### src/rtl/rc_servo_xy_pkg.sv
// Shared constants and timing helpers for the two-axis RC-servo driver.
package rc_servo_xy_pkg;

    localparam int unsigned CLK_FREQ_DEFAULT = 50_000_000;
    localparam int unsigned TICKS_US         = CLK_FREQ_DEFAULT / 1_000_000;
    localparam int unsigned FRAME            = 20_000 * TICKS_US;
    localparam int unsigned PULSE_MIN        = 1_000 * TICKS_US;
    localparam int unsigned STEP_TICKS       = 4 * TICKS_US;
    localparam int unsigned POS_MAX          = 250;
    localparam int unsigned POS_RESET        = 125;

    // Frame counter and pulse width share this width; 100_000 max width fits.
    localparam int unsigned CNT_W = 20;
    localparam int unsigned POS_W = 8;

    function automatic int unsigned ticks_us(input int unsigned clk_hz);
        return clk_hz / 1_000_000;
    endfunction

endpackage

### src/rtl/rc_servo_channel.sv
// One servo axis: comparator synchronizer, saturating position register and PWM compare.
module rc_servo_channel
    import rc_servo_xy_pkg::*;
#(
    parameter int unsigned CLK_FREQUENCY = CLK_FREQ_DEFAULT,
    parameter int unsigned POS_LIMIT     = POS_MAX,
    parameter int unsigned POS_INIT      = POS_RESET
) (
    input  logic             clk_i,
    input  logic             reset_i,
    input  logic             comp_async_i,
    input  logic [CNT_W-1:0] frame_cnt_i,
    input  logic             frame_end_i,
    output logic             pwm_o
);

    localparam logic [CNT_W-1:0] W_MIN      = CNT_W'(1_000 * ticks_us(CLK_FREQUENCY));
    localparam logic [CNT_W-1:0] W_STEP     = CNT_W'(4 * ticks_us(CLK_FREQUENCY));
    localparam logic [POS_W-1:0] POS_LIM_V  = POS_W'(POS_LIMIT);
    localparam logic [POS_W-1:0] POS_INIT_V = POS_W'(POS_INIT);

    logic             r_sync1;
    logic             r_sync2;
    logic [POS_W-1:0] r_pos;
    logic [POS_W-1:0] w_pos_next;
    logic [CNT_W-1:0] w_width;
    logic             r_pwm;

    always_ff @(posedge clk_i or negedge reset_i) begin
        if (!reset_i) begin
            r_sync1 <= 1'b0;
            r_sync2 <= 1'b0;
        end else begin
            r_sync1 <= comp_async_i;
            r_sync2 <= r_sync1;
        end
    end

    // Step once per frame boundary, saturating at both ends of the range.
    always_comb begin
        w_pos_next = r_pos;
        if (frame_end_i) begin
            if (r_sync2) begin
                if (r_pos < POS_LIM_V) begin
                    w_pos_next = r_pos + 1'b1;
                end
            end else if (r_pos != '0) begin
                w_pos_next = r_pos - 1'b1;
            end
        end
    end

    always_ff @(posedge clk_i or negedge reset_i) begin
        if (!reset_i) begin
            r_pos <= POS_INIT_V;
        end else begin
            r_pos <= w_pos_next;
        end
    end

    assign w_width = W_MIN + CNT_W'(r_pos) * W_STEP;

    always_ff @(posedge clk_i or negedge reset_i) begin
        if (!reset_i) begin
            r_pwm <= 1'b0;
        end else begin
            r_pwm <= (frame_cnt_i < w_width);
        end
    end

    assign pwm_o = r_pwm;

endmodule

### src/rtl/rc_servo_xy.sv
// Two-axis 50 Hz servo driver: shared frame counter feeding two independent channels.
module rc_servo_xy
    import rc_servo_xy_pkg::*;
#(
    parameter int unsigned CLK_FREQUENCY = CLK_FREQ_DEFAULT,
    parameter int unsigned POS_LIMIT     = POS_MAX,
    parameter int unsigned POS_INIT      = POS_RESET
) (
    input  logic clk_i,
    input  logic reset_i,
    input  logic comp_async_x_i,
    input  logic comp_async_y_i,
    output logic pwm_pin_x_o,
    output logic pwm_pin_y_o
);

    localparam logic [CNT_W-1:0] FRAME_LAST = CNT_W'(20_000 * ticks_us(CLK_FREQUENCY) - 1);

    logic [CNT_W-1:0] r_frame_cnt;
    logic             w_frame_end;

    assign w_frame_end = (r_frame_cnt == FRAME_LAST);

    always_ff @(posedge clk_i or negedge reset_i) begin
        if (!reset_i) begin
            r_frame_cnt <= '0;
        end else if (w_frame_end) begin
            r_frame_cnt <= '0;
        end else begin
            r_frame_cnt <= r_frame_cnt + 1'b1;
        end
    end

    rc_servo_channel #(
        .CLK_FREQUENCY(CLK_FREQUENCY),
        .POS_LIMIT    (POS_LIMIT),
        .POS_INIT     (POS_INIT)
    ) u_chan_x (
        .clk_i       (clk_i),
        .reset_i     (reset_i),
        .comp_async_i(comp_async_x_i),
        .frame_cnt_i (r_frame_cnt),
        .frame_end_i (w_frame_end),
        .pwm_o       (pwm_pin_x_o)
    );

    rc_servo_channel #(
        .CLK_FREQUENCY(CLK_FREQUENCY),
        .POS_LIMIT    (POS_LIMIT),
        .POS_INIT     (POS_INIT)
    ) u_chan_y (
        .clk_i       (clk_i),
        .reset_i     (reset_i),
        .comp_async_i(comp_async_y_i),
        .frame_cnt_i (r_frame_cnt),
        .frame_end_i (w_frame_end),
        .pwm_o       (pwm_pin_y_o)
    );

endmodule

### config.mk
export PLATFORM = ihp-sg13g2
export DESIGN_NAME = rc_servo_xy
export DESIGN_NICKNAME = d
export VERILOG_FILES = /design/src/rtl/rc_servo_xy_pkg.sv /design/src/rtl/rc_servo_channel.sv /design/src/rtl/rc_servo_xy.sv
export SDC_FILE = /design/constraint.sdc
export NUM_CORES = 1
export LEC_CHECK = 0
export BUFFER_PORTS_ARGS = -buffer_cell sg13g2_buf_2
export CAP_MARGIN = 20
export CORE_AREA = 18 18 158 161
export CTS_BUF_LIST = sg13g2_buf_8
export DETAILED_ROUTE_END_ITERATION = 10
export DIE_AREA = 0 0 176 179
export PLACE_DENSITY_LB_ADDON = 0.15
export SYNTH_ARGS = -nofsm -noshare
export SYNTH_HDL_FRONTEND = slang
export SYNTH_SLANG_ARGS = --single-unit
### constraint.sdc
create_clock -name clk_i -period 2.56 [get_ports clk_i]
set_input_delay 0.512 -clock clk_i [delete_from_list [all_inputs] [get_ports clk_i]]
set_output_delay 0.512 -clock clk_i [all_outputs]
set_load 0.01 [all_outputs]
==> results of run 1 <==
-- how the worst max path moves through the flow --
stage                            startpoint              to  slack [ps]  depth (start not counted)
final                     u_chan_x.r_pos[0]  u_chan_x.pwm_o         180                         15
after detailed placement  u_chan_y.r_pos[2]  u_chan_y.pwm_o          70                         15
after global placement    u_chan_y.r_pos[2]  u_chan_y.pwm_o         160                         15
after global routing      u_chan_y.r_pos[2]  u_chan_y.pwm_o         -40                         17
after floorplan           u_chan_y.r_pos[1]  u_chan_y.pwm_o         400                         17
after CTS                 u_chan_y.r_pos[2]  u_chan_y.pwm_o          50                         15
-- stage by stage --
| step | setup TNS [ps] | total power (W) | area [um^2] | instances |
|---|---|---|---|---|
| 6_report | 0 | 0.00136 | 9600 | 794 |
| 5_1_grt | -43.3 | 0.00140 | 9600 | 794 |
| 4_1_cts | 0 | 0.00137 | 9290 | 770 |
| 3_5_place_dp | 0 | 0.000907 | 9040 | 755 |
| 3_3_place_gp | 0 | 0.000906 | 9040 | 755 |
| 2_1_floorplan | 0 | 0.000894 | 9010 | 738 |
-- metal layers --
layer,vias to the layer above,wire length (um),track usage [%]
Metal5,-,0,0
Metal4,0,561,0.0587
Metal3,145,8020,12.0
Metal2,2447,10300,21.9
Metal1,2714,-,-
-- state kept, by name (all words and copies together), names as in the netlist --
name              cells
r_frame_cnt          20
u_chan_x.r_pos        8
u_chan_y.r_pos        8
u_chan_x.pwm_o        1
u_chan_x.r_sync1      1
u_chan_x.r_sync2      1
u_chan_y.pwm_o        1
u_chan_y.r_sync1      1
u_chan_y.r_sync2      1
-- what timing repair did --
item | 4_1_cts | 5_1_grt
gates resized for setup | 0 | 35
endpoints found under the setup margin | 0 | 2
setup buffers | 0 | 24
-- power breakdown --
group	switching, W	internal (W)
clock network	0.000194	0.000266
registers	0.00000127	0.000878
logic	0.0000138	0.00000576
-- kinds of logic after synthesis --
kind of cell / count (synthesis) / synth area share [%]
simple gates: 317 / 31.2
compound gates: 195 / 23.1
buf+inv: 98 / 8.72
xor+xnor: 78 / 12.6
flops: 42 / 22.8
mux: 8 / 1.61
-- area by class of cell --
class | instances | area share (%)
multi-input cells | 598 | 64.7
flip-flops and latches | 42 | 21.5
repair buffers | 103 | 9.11
clock buffers | 9 | 2.21
inverters | 36 | 2.12
clock inverters | 6 | 0.340
-- placed cells by master, fill, tap and decap left out, drive strengths merged --
cell type,netlist,routed
a21oi,57,57
a221oi,30,30
and2,20,20
a21o,26,26
nand3,30,30
a22oi,26,26
or4,2,2
or2,10,10
nor3,27,27
nand2b,20,20
and3,13,13
xor2,17,17
xnor2,61,61
inv,36,42
or3,4,4
nand2,59,59
buf,62,112
nor2b,25,25
nand3b,8,8
o21ai,56,56
and4,5,5
mux2,8,8
nor2,78,78
nand4,9,9
dfrbpq,42,42
nor4,7,7
-- worst max-delay path, stage by stage, from the launching register on --
cell	delay, ps
dfrbpq_1	250
buf_2	160
nor2b_1	150
o21ai_1	150
a21o_1	150
a221oi_1	270
buf_1	150
a221oi_1	70
or4_1	210
o21ai_1	90
nand2b_1	120
or2_1	120
and3_1	90
nand4_1	50
and4_1	170
o21ai_1	50
==> key figures, run 1 <==
Global route
  – Vias in the first global route: 5094
  – Largest net degree at the start of global routing: 9
  – Global-route usage over all layers: 8.19%
  – Antenna violations before repair: 0
  – Global-route wire length before repair: 30800 um
  – Overflow left after global routing: 0

Synth
  – Ranking of synthesized cells by area: dfrbpq_1 (23%), xnor2_1 (9.8%), nor2_1 (6.3%)
  – Number of synthesis warnings: 1
  – Syn Inst Count: 738
  – Post-Syn Area per Cell: 12.2 um^2
  – Cell accounting for the most synthesized area: dfrbpq_1
  – Commonest cells post-synth: nor2_1 (78), xnor2_1 (61), nand2_1 (59)
  – Syn nets: 742
  – Sequential area share after synthesis: 22.8%
  – Synthesized flop and latch total: 42
  – Synth unique cells: 34
  – Share of the synthesized area in the top cell type: 22.8%
  – Post-synth design cell area: 0.00901 mm^2
  – Most common cell in the netlist: nor2_1
  – Dominant synthesized flop cell: dfrbpq_1

Worst setup path
  – CP max FO: 8
  – Crit path capture type: flip-flop
  – Reg2reg path depth: 15
  – CP arrival: 2430 ps
  – Reg-to-reg critical path endpoint: u_chan_x.pwm_o
  – WS Path Type: reg -> reg
  – RR Startpoint: u_chan_x.r_pos[0]
  – Reg-to-reg slack, setup: 180 ps
  – CP required: 2620 ps
  – Worst Setup Start Kind: flip-flop

Routing
  – First-pass DRT Iterations: 4
  – Antenna Nets Post-Route: 0
  – Total Wirelength: 18900 um
  – Drt wl/cell: 23.8 um
  – Drc violations: 0
  – Initial DRC Count: 413
  – Via density: 6.68
  – Vias: 5306

Run
  – Max-cap violations: 0

Timing
  – Max-slew headroom: 85.1%
  – Min cycle time layout: 2380 ps
  – Fin. Hold Viols: 0
  – Max-fanout violation count: 0
  – Unrepaired setup endpoints after global routing: yes
  – Slew Limit Fails: 0
  – Setup slack after layout: 184 ps
  – Worst-Margin Slew: 375 ps
  – # setup viols final: 0
  – Clock Skew: 8.22 ps
  – Hold WS: 191 ps
  – Final period utilization: 92.8%
  – Max Clk Rate: 421 MHz

Hold path
  – Min-Delay Endpoint: u_chan_y.r_sync2
  – Hold Startpoint: u_chan_y.r_sync1
  – WHS Path Cells: 0
  – Worst Hold Class: reg -> reg

Floorplan
  – Die area: 0.0315 mm^2
  – Standard-cell rows: 37
  – Core area: 0.0195 mm^2
  – Ports: 6
  – # Taps: 0
  – Starting Density: 46.1%
  – Chip width: 176 um
  – Die height: 179 um

Placed design
  – Hpwl dp: 14700 um
  – # port buffers: 5
  – Post-Place Worst Slack: 71.5 ps
  – Routability cong.: 0.487

Layout
  – FF/Latch Area: 0.00207 mm^2
  – Final Core Density: 49.1%
  – Fillers: 1230
  – Area of the multi-input gates: 0.00621 mm^2
  – Fin nets: 794
  – Share of layout cells above drive strength 1: 7.81%
  – Syn-to-layout area delta: 6.50%
  – ANT cells: 0

Clock tree
  – Clock Sink Count: 42
  – TritonCTS clock tree: built
  – Cts bufs inserted: 9
  – Clk buf depth: 2
  – Hold Buf Count CTS: 0
  – Root Buffer: buf_8
  – H-Tree Depth: 3
  – Clk pin slew, worst setup/hold paths: 30 ps
  – Skew-Pair Late Insertion Delay: 180 ps

Power and ir drop
  – VDD IR max: 0.00222 V
  – PwrDens: 142 mW/mm^2
  – Pleak: 653 nW

Run status
  – Status: completed
Note: power is estimated with default switching activity, not from simulation.
==> run 2: changes to the inputs <==
--- a/config.mk
+++ b/config.mk
@@ -5,12 +5,11 @@
 export SDC_FILE = /design/constraint.sdc
 export NUM_CORES = 1
 export LEC_CHECK = 0
-export BUFFER_PORTS_ARGS = -buffer_cell sg13g2_buf_2
-export CAP_MARGIN = 20
 export CORE_AREA = 18 18 158 161
 export CTS_BUF_LIST = sg13g2_buf_8
 export DETAILED_ROUTE_END_ITERATION = 10
 export DIE_AREA = 0 0 176 179
+export DONT_BUFFER_PORTS = 1
 export PLACE_DENSITY_LB_ADDON = 0.15
 export SYNTH_ARGS = -nofsm -noshare
 export SYNTH_HDL_FRONTEND = slang
==> key figures, run 2 (synthesized netlist as in run 1, its figures left out) <==
Floorplan
  – Die area: 0.0315 mm^2 (unchanged)
  – Die height: 179 um (unchanged)
  – Core area: 0.0195 mm^2 (unchanged)
  – Chip width: 176 um (unchanged)
  – Ports: 6 (unchanged)
  – # Taps: 0 (unchanged)
  – Standard-cell rows: 37 (unchanged)
  – Starting Density: 46.1% (unchanged)

Layout
  – Fin nets: 794 (unchanged)
  – ANT cells: 0 (unchanged)
  – Final instance area: 0.00949 mm^2 (-1.1%)
  – Commonest non-fill, non-tap cell in the layout: buf_1
  – Share of layout cells above drive strength 1: 5.42% (-2.4 points)
  – Final Core Density: 48.6% (-0.54 points)
  – Most frequent cells in the layout: buf_1 (85), nor2_1 (77), xnor2_1 (61)
  – Max FFs per register: 20 (unchanged)
  – Largest Register: r_frame_cnt
  – Syn-to-layout area delta: 5.34%
  – Regs by FF count: r_frame_cnt (20), u_chan_x.r_pos (8), u_chan_y.r_pos (8)

Timing
  – Worst-Margin Slew: 409 ps (+34.5 ps)
  – Final period utilization: 93.6% (+0.77 points)
  – Slew Limit Fails: 0 (unchanged)
  – Min cycle time layout: 2400 ps (+19.7 ps)
  – Max-slew headroom: 83.7% (-1.4 points)
  – # setup viols final: 0 (unchanged)
  – Clock Skew: 5.28 ps (-2.94 ps)
  – Max Clk Rate: 417 MHz (-0.82%)
  – Fin. Hold Viols: 0 (unchanged)
  – Unrepaired setup endpoints after global routing: yes
  – Max-fanout violation count: 0 (unchanged)

Placed design
  – Hpwl dp: 14600 um (-0.72%)
  – Routability cong.: 0.450 (-7.6%)
  – # port buffers: 0 (-5)
  – Placed cell areas: 0.00895 mm^2 (-1.1%)

Worst setup path
  – Crit-path slowest cell: dfrbpq_1
  – Crit path capture type: flip-flop
  – CP max stage delay: 260 ps (about the same)
  – Reg-to-reg slack, setup: 160 ps (-20 ps)
  – CP Cell Sequence: xor2_1, buf_1, a21o_1, a221oi_1, and2_2, xor2_1, nand2_1, a221oi_1, buf_1, nor2_1, a221oi_1, buf_2, a21oi_1, nor3_2, nand4_1, a21oi_1
  – CP arrival: 2450 ps (+20 ps)
  – Critical Path Source: u_chan_y.r_pos[6]
  – RR Startpoint: u_chan_y.r_pos[6]
  – Crit-path most repeated cell: a221oi_1
  – CP required: 2610 ps (about the same)
  – CP max FO: 7 (-1)
  – Worst Setup Start Kind: flip-flop
  – WS Path Type: reg -> reg

Clock tree
  – H-Tree Depth: 3 (unchanged)
  – Clk pin slew, worst setup/hold paths: 30 ps (about the same)
  – Clk buf depth: 2 (unchanged)
  – TritonCTS clock tree: built
  – Skew-Pair Late Insertion Delay: 180 ps (about the same)
  – Clock Sink Count: 42 (unchanged)
  – Hold Buf Count CTS: 0 (unchanged)
  – Root Buffer: buf_8
  – Cts bufs inserted: 9 (unchanged)

Routing
  – Metal4 WL post-DR: 774 um (+38%)
  – Drc violations: 0 (unchanged)
  – Antenna Nets Post-Route: 0 (unchanged)
  – Initial DRC Count: 313 (-24%)
  – Metal3 wire length: 7990 um (-0.31%)
  – Drt wl/cell: 23.8 um (-0.19%)
  – Via density: 6.73 (+0.70%)
  – Vias: 5343 (+0.70%)
  – DRT Metal2 WL: 10100 um (-2.2%)
  – Total Wirelength: 18900 um (-0.19%)
  – First-pass DRT Iterations: 5 (+1)

Global route
  – Global-route usage over all layers: 8.08% (-0.11 points)
  – Antenna violations before repair: 0 (unchanged)
  – Global-route wire length before repair: 30500 um (-1.2%)
  – Largest net degree at the start of global routing: 43 (+34)
  – Vias in the first global route: 5037 (-1.1%)
  – Overflow left after global routing: 0 (unchanged)

Hold path
  – Worst Hold Class: reg -> reg
  – Hold Startpoint: u_chan_y.r_sync1

Power and ir drop
  – PwrDens: 143 mW/mm^2 (+0.76%)
  – Pleak: 657 nW (+0.62%)
  – VDD IR max: 0.00262 V (+18%)
  – Tot Pwr: 0.00135 W (-0.34%)

Run
  – Max-cap violations: 0 (unchanged)

Run status
  – Status: completed
## run 2: cell types whose count changed in the layout (fill, tap and decap cells not counted), moves of 2 or more
cell      delta
inv_1        +3
nor2_2       -2
buf_1       +10
dfrbpq_1     +5
dfrbpq_2     -5
nor3_1       +2
inv_2        -3
buf_4        -5
buf_2        -2
nor3_2       -2
nor2_1       +2
buf_8        -3
## run 2: layout make-up
cell class	instances	area, um^2
flip-flops and latches	42	2060
multi-input cells	598	6210
inverters	36	198
clock inverters	6	32.7
repair buffers	103	786
clock buffers	9	212
fillers	1233	10000
## run 2: what timing repair did
| item | 4_1_cts | 5_1_grt |
|---|---|---|
| resized for setup | 0 | 15 |
| setup endpoints to repair | 0 | 2 |
| setup buffers | 0 | 32 |
## run 2: metal layers
layer	vias to the layer above	part of all wire [%]	global-route usage, %
Metal1	2701	-	-
Metal2	2471	54	21.7
Metal3	169	42	11.9
Metal4	2	4.1	0
Metal5	-	0.032	0
## run 2: through the flow
| stage | hold WS [ps] | worst slack [ps] | std cells | TNS (ps) |
|---|---|---|---|---|
| finish | 193 | 164 | 794 | 0 |
| global route | 196 | -42.4 | 794 | -72.7 |
| detailed placement | 184 | 72.2 | 747 | 0 |
| floorplan | 184 | 400 | 738 | 0 |
| global placement | 187 | 163 | 747 | 0 |
| CTS | 193 | 59.1 | 762 | 0 |
## run 2: power breakdown
part,internal (W),switching [W]
sequential,0.000878,0.00000131
clock,0.000266,0.000200
combinational,0.00000322,0.00000451
total,0.00115,0.000206
## run 2: critical path: cells and delay by family, from the launching register on
kind | cells | cell delay (ps)
AOI/OAI and AO/OA | 6 | 770
and+or+nand+nor | 5 | 510
buffers and inverters | 3 | 350
xor gates and xnor gates | 2 | 350
DFF | 1 | 260
## run 2: path summary, 6_finish.rpt
kind,endpoint,depth (start not counted)
max,u_chan_y.pwm_o,16
max in group asynchronous,r_frame_cnt[16],0
min,u_chan_y.r_sync2,0
min in group asynchronous,u_chan_x.r_pos[7],0
min reg2reg,u_chan_y.r_sync2,0
max reg2reg,u_chan_y.pwm_o,16
==> run 3: changes to the inputs <==
--- a/config.mk
+++ b/config.mk
@@ -5,10 +5,10 @@
 export SDC_FILE = /design/constraint.sdc
 export NUM_CORES = 1
 export LEC_CHECK = 0
-export CORE_AREA = 18 18 158 161
+export CORE_AREA = 18 18 193 196
 export CTS_BUF_LIST = sg13g2_buf_8
 export DETAILED_ROUTE_END_ITERATION = 10
-export DIE_AREA = 0 0 176 179
+export DIE_AREA = 0 0 211 214
 export DONT_BUFFER_PORTS = 1
 export PLACE_DENSITY_LB_ADDON = 0.15
 export SYNTH_ARGS = -nofsm -noshare
==> key figures, run 3 (synthesized netlist as in run 1, its figures left out) <==
Worst setup path
  – Worst Setup Start Kind: flip-flop
  – Cell family with most CP delay: compound AO/OA/AOI/OAI gates
  – Reg-to-reg critical path endpoint: u_chan_y.pwm_o
  – Crit path capture type: flip-flop
  – CP max FO: 8 (+1)
  – Crit-path slowest cell: dfrbpq_2
  – WS Path Type: reg -> reg
  – Critical path destination: u_chan_y.pwm_o
  – RR Startpoint: u_chan_y.r_pos[2]
  – Reg2reg path depth: 15 (-1)
  – Buffers and inverters on the worst path: 2 (-1)
  – CP Cell Sequence: buf_8, or2_1, a21o_1, a221oi_1, and2_2, xor2_1, nand2_1, a221oi_1, nor4_1, a221oi_1, buf_2, a21oi_1, o21ai_1, nand4_1, a21oi_1
  – Critical Path Source: u_chan_y.r_pos[2]
  – CP max stage delay: 230 ps (-30 ps)
  – CP arrival: 2400 ps (-50 ps)
  – Levels on crit path: 15 (-1)
  – CP required: 2610 ps (about the same)
  – Reg-to-reg slack, setup: 210 ps (+40 ps)
  – Crit-path most repeated cell: a221oi_1

Floorplan
  – Die height: 214 um (+20%)
  – Starting Density: 29.7% (-16 points)
  – Core area: 0.0304 mm^2 (+56%)
  – Chip width: 211 um (+20%)
  – Die area: 0.0452 mm^2 (+43%)
  – Standard-cell rows: 46 (+24%)
  – # Taps: 0 (unchanged)
  – Ports: 6 (unchanged)

Power and ir drop
  – VDD IR max: 0.00336 V (+28%)
  – Pleak: 1330 nW (+100%)
  – Tot Pwr: 0.00135 W (-0.60%)
  – PwrDens: 143 mW/mm^2 (about the same)

Routing
  – Via density: 6.74 (+0.11%)
  – Metal3 wire length: 8840 um (+11%)
  – First-pass DRT Iterations: 4 (-1)
  – Drt wl/cell: 25.4 um (+6.8%)
  – Drc violations: 0 (unchanged)
  – Metal4 WL post-DR: 620 um (-20%)
  – Vias: 5268 (-1.4%)
  – DRT Metal2 WL: 10400 um (+2.8%)
  – Total Wirelength: 19800 um (+5.1%)
  – Antenna Nets Post-Route: 0 (unchanged)
  – Initial DRC Count: 272 (-13%)

Timing
  – Final period utilization: 91.9% (-1.7 points)
  – Max-slew headroom: 87.3% (+3.7 points)
  – Worst-Margin Slew: 318 ps (-91.7 ps)
  – Slew Limit Fails: 0 (unchanged)
  – Max Clk Rate: 425 MHz (+1.8%)
  – Setup slack after layout: 207 ps (+43.0 ps)
  – Unrepaired setup endpoints after global routing: no
  – Fin. Hold Viols: 0 (unchanged)
  – # setup viols final: 0 (unchanged)
  – Clock Skew: 3.21 ps (-2.07 ps)
  – Min cycle time layout: 2350 ps (-43.0 ps)
  – Max-fanout violation count: 0 (unchanged)
  – Setup TNS: 0 ps (unchanged)

Global route
  – Metal4 usage: 0.0398% (+0.040 points)
  – Largest net degree at the start of global routing: 43 (unchanged)
  – Metal3 usage: 9.57% (-2.3 points)
  – Global-route usage over all layers: 5.96% (-2.1 points)
  – Vias in the first global route: 5240 (+4.0%)
  – Overflow left after global routing: 0 (unchanged)
  – Antenna violations before repair: 0 (unchanged)
  – Global route hottest layer: Metal2
  – Global-route wire length before repair: 32200 um (+5.7%)
  – GR Util Metal2: 14.8% (-6.8 points)

Layout
  – Syn-to-layout area delta: 4.77%
  – Fillers: 2114 (+71%)
  – Commonest non-fill, non-tap cell in the layout: nor2_1
  – Regs by FF count: r_frame_cnt (20), u_chan_x.r_pos (8), u_chan_y.r_pos (8)
  – Largest Register: r_frame_cnt
  – Max FFs per register: 20 (unchanged)
  – Share of layout cells above drive strength 1: 6.14% (+0.72 points)
  – Fin nets: 782 (-1.5%)
  – Final Core Density: 31.1% (-18 points)
  – ANT cells: 0 (unchanged)
  – Most frequent cells in the layout: nor2_1 (77), buf_1 (73), xnor2_1 (61)

Placed design
  – Hpwl dp: 15600 um (+6.7%)
  – # port buffers: 0 (unchanged)
  – Routability cong.: 0.454 (+0.87%)
  – Post-Place Worst Slack: 5.67 ps (-66.5 ps)

Run
  – Max-cap violations: 0 (unchanged)

Run status
  – Status: completed

Clock tree
  – Cts bufs inserted: 9 (unchanged)
  – Clock Sink Count: 42 (unchanged)
  – H-Tree Depth: 3 (unchanged)
  – Root Buffer: buf_8
  – Clk pin slew, worst setup/hold paths: 30 ps (about the same)
  – TritonCTS clock tree: built
  – Skew-Pair Late Insertion Delay: 180 ps (about the same)
  – Clk buf depth: 2 (unchanged)

Hold path
  – Worst Hold Class: reg -> reg
  – WHS Path Cells: 0 (unchanged)
[run 3: cell types whose count changed in the layout (fill, tap and decap cells not counted), sizes merged]
| cell | before | now |
|---|---|---|
| buf | 112 | 100 |
[run 3: routing by layer]
| metal | up-vias | part of all wire (%) |
|---|---|---|
| Metal1 | 2687 | - |
| Metal2 | 2471 | 52 |
| Metal3 | 110 | 45 |
| Metal4 | 0 | 3.1 |
| Metal5 | - | 0 |
[run 3: worst register-to-register path: cells and delay by family, from the launching register on]
kind / cells / stage delay (ps)
AO/OA/AOI/OAI: 7 / 960
flip-flops: 1 / 230
buffers and inverters: 2 / 260
AND/OR/NAND/NOR: 5 / 650
XOR/XNOR: 1 / 150
[run 3: worst min path at each step]
stage	endpoint	startpoint	slack (ps)
6_report	u_chan_y.r_sync2	u_chan_y.r_sync1	190
4_1_cts	u_chan_y.r_sync2	u_chan_y.r_sync1	190
5_1_grt	u_chan_y.r_sync2	u_chan_y.r_sync1	200
3_3_place_gp	u_chan_y.r_sync2	u_chan_y.r_sync1	190
2_1_floorplan	u_chan_x.r_sync2	u_chan_x.r_sync1	180
3_5_place_dp	u_chan_y.r_sync2	u_chan_y.r_sync1	180
[run 3: report_power, final]
| group | switching [W] | total [W] | internal [W] |
|---|---|---|---|
| clock | 0.000192 | 0.000458 | 0.000266 |
| combinational | 0.00000428 | 0.00000759 | 0.00000322 |
| sequential | 0.00000131 | 0.000880 | 0.000879 |
| total | 0.000197 | 0.00135 | 0.00115 |
[run 3: cell type report]
cell class | count | area (um^2) | area share [%]
clock inverter | 6 | 32.7 | 0.346
timing repair buffer | 91 | 733 | 7.76
sequential | 42 | 2070 | 21.9
clock buffer | 9 | 212 | 2.25
inverter | 36 | 200 | 2.11
multi-input combinational | 598 | 6200 | 65.6
[run 3: repair_timing]
action / in CTS / in global routing
setup endpoints to repair: 1 / 2
setup buffers: 1 / 16
pin swaps: 1 / 19
resized for setup: 0 / 22
hold buffers: 0 / 0
[run 3: through the flow]
| stage | cells | cell area [um^2] | hold slack (ps) |
|---|---|---|---|
| floorplan | 738 | 9010 | 184 |
| global placement | 750 | 8990 | 185 |
| detailed placement | 750 | 8990 | 184 |
| CTS | 766 | 9240 | 192 |
| global route | 782 | 9440 | 196 |
| finish | 782 | 9440 | 192 |
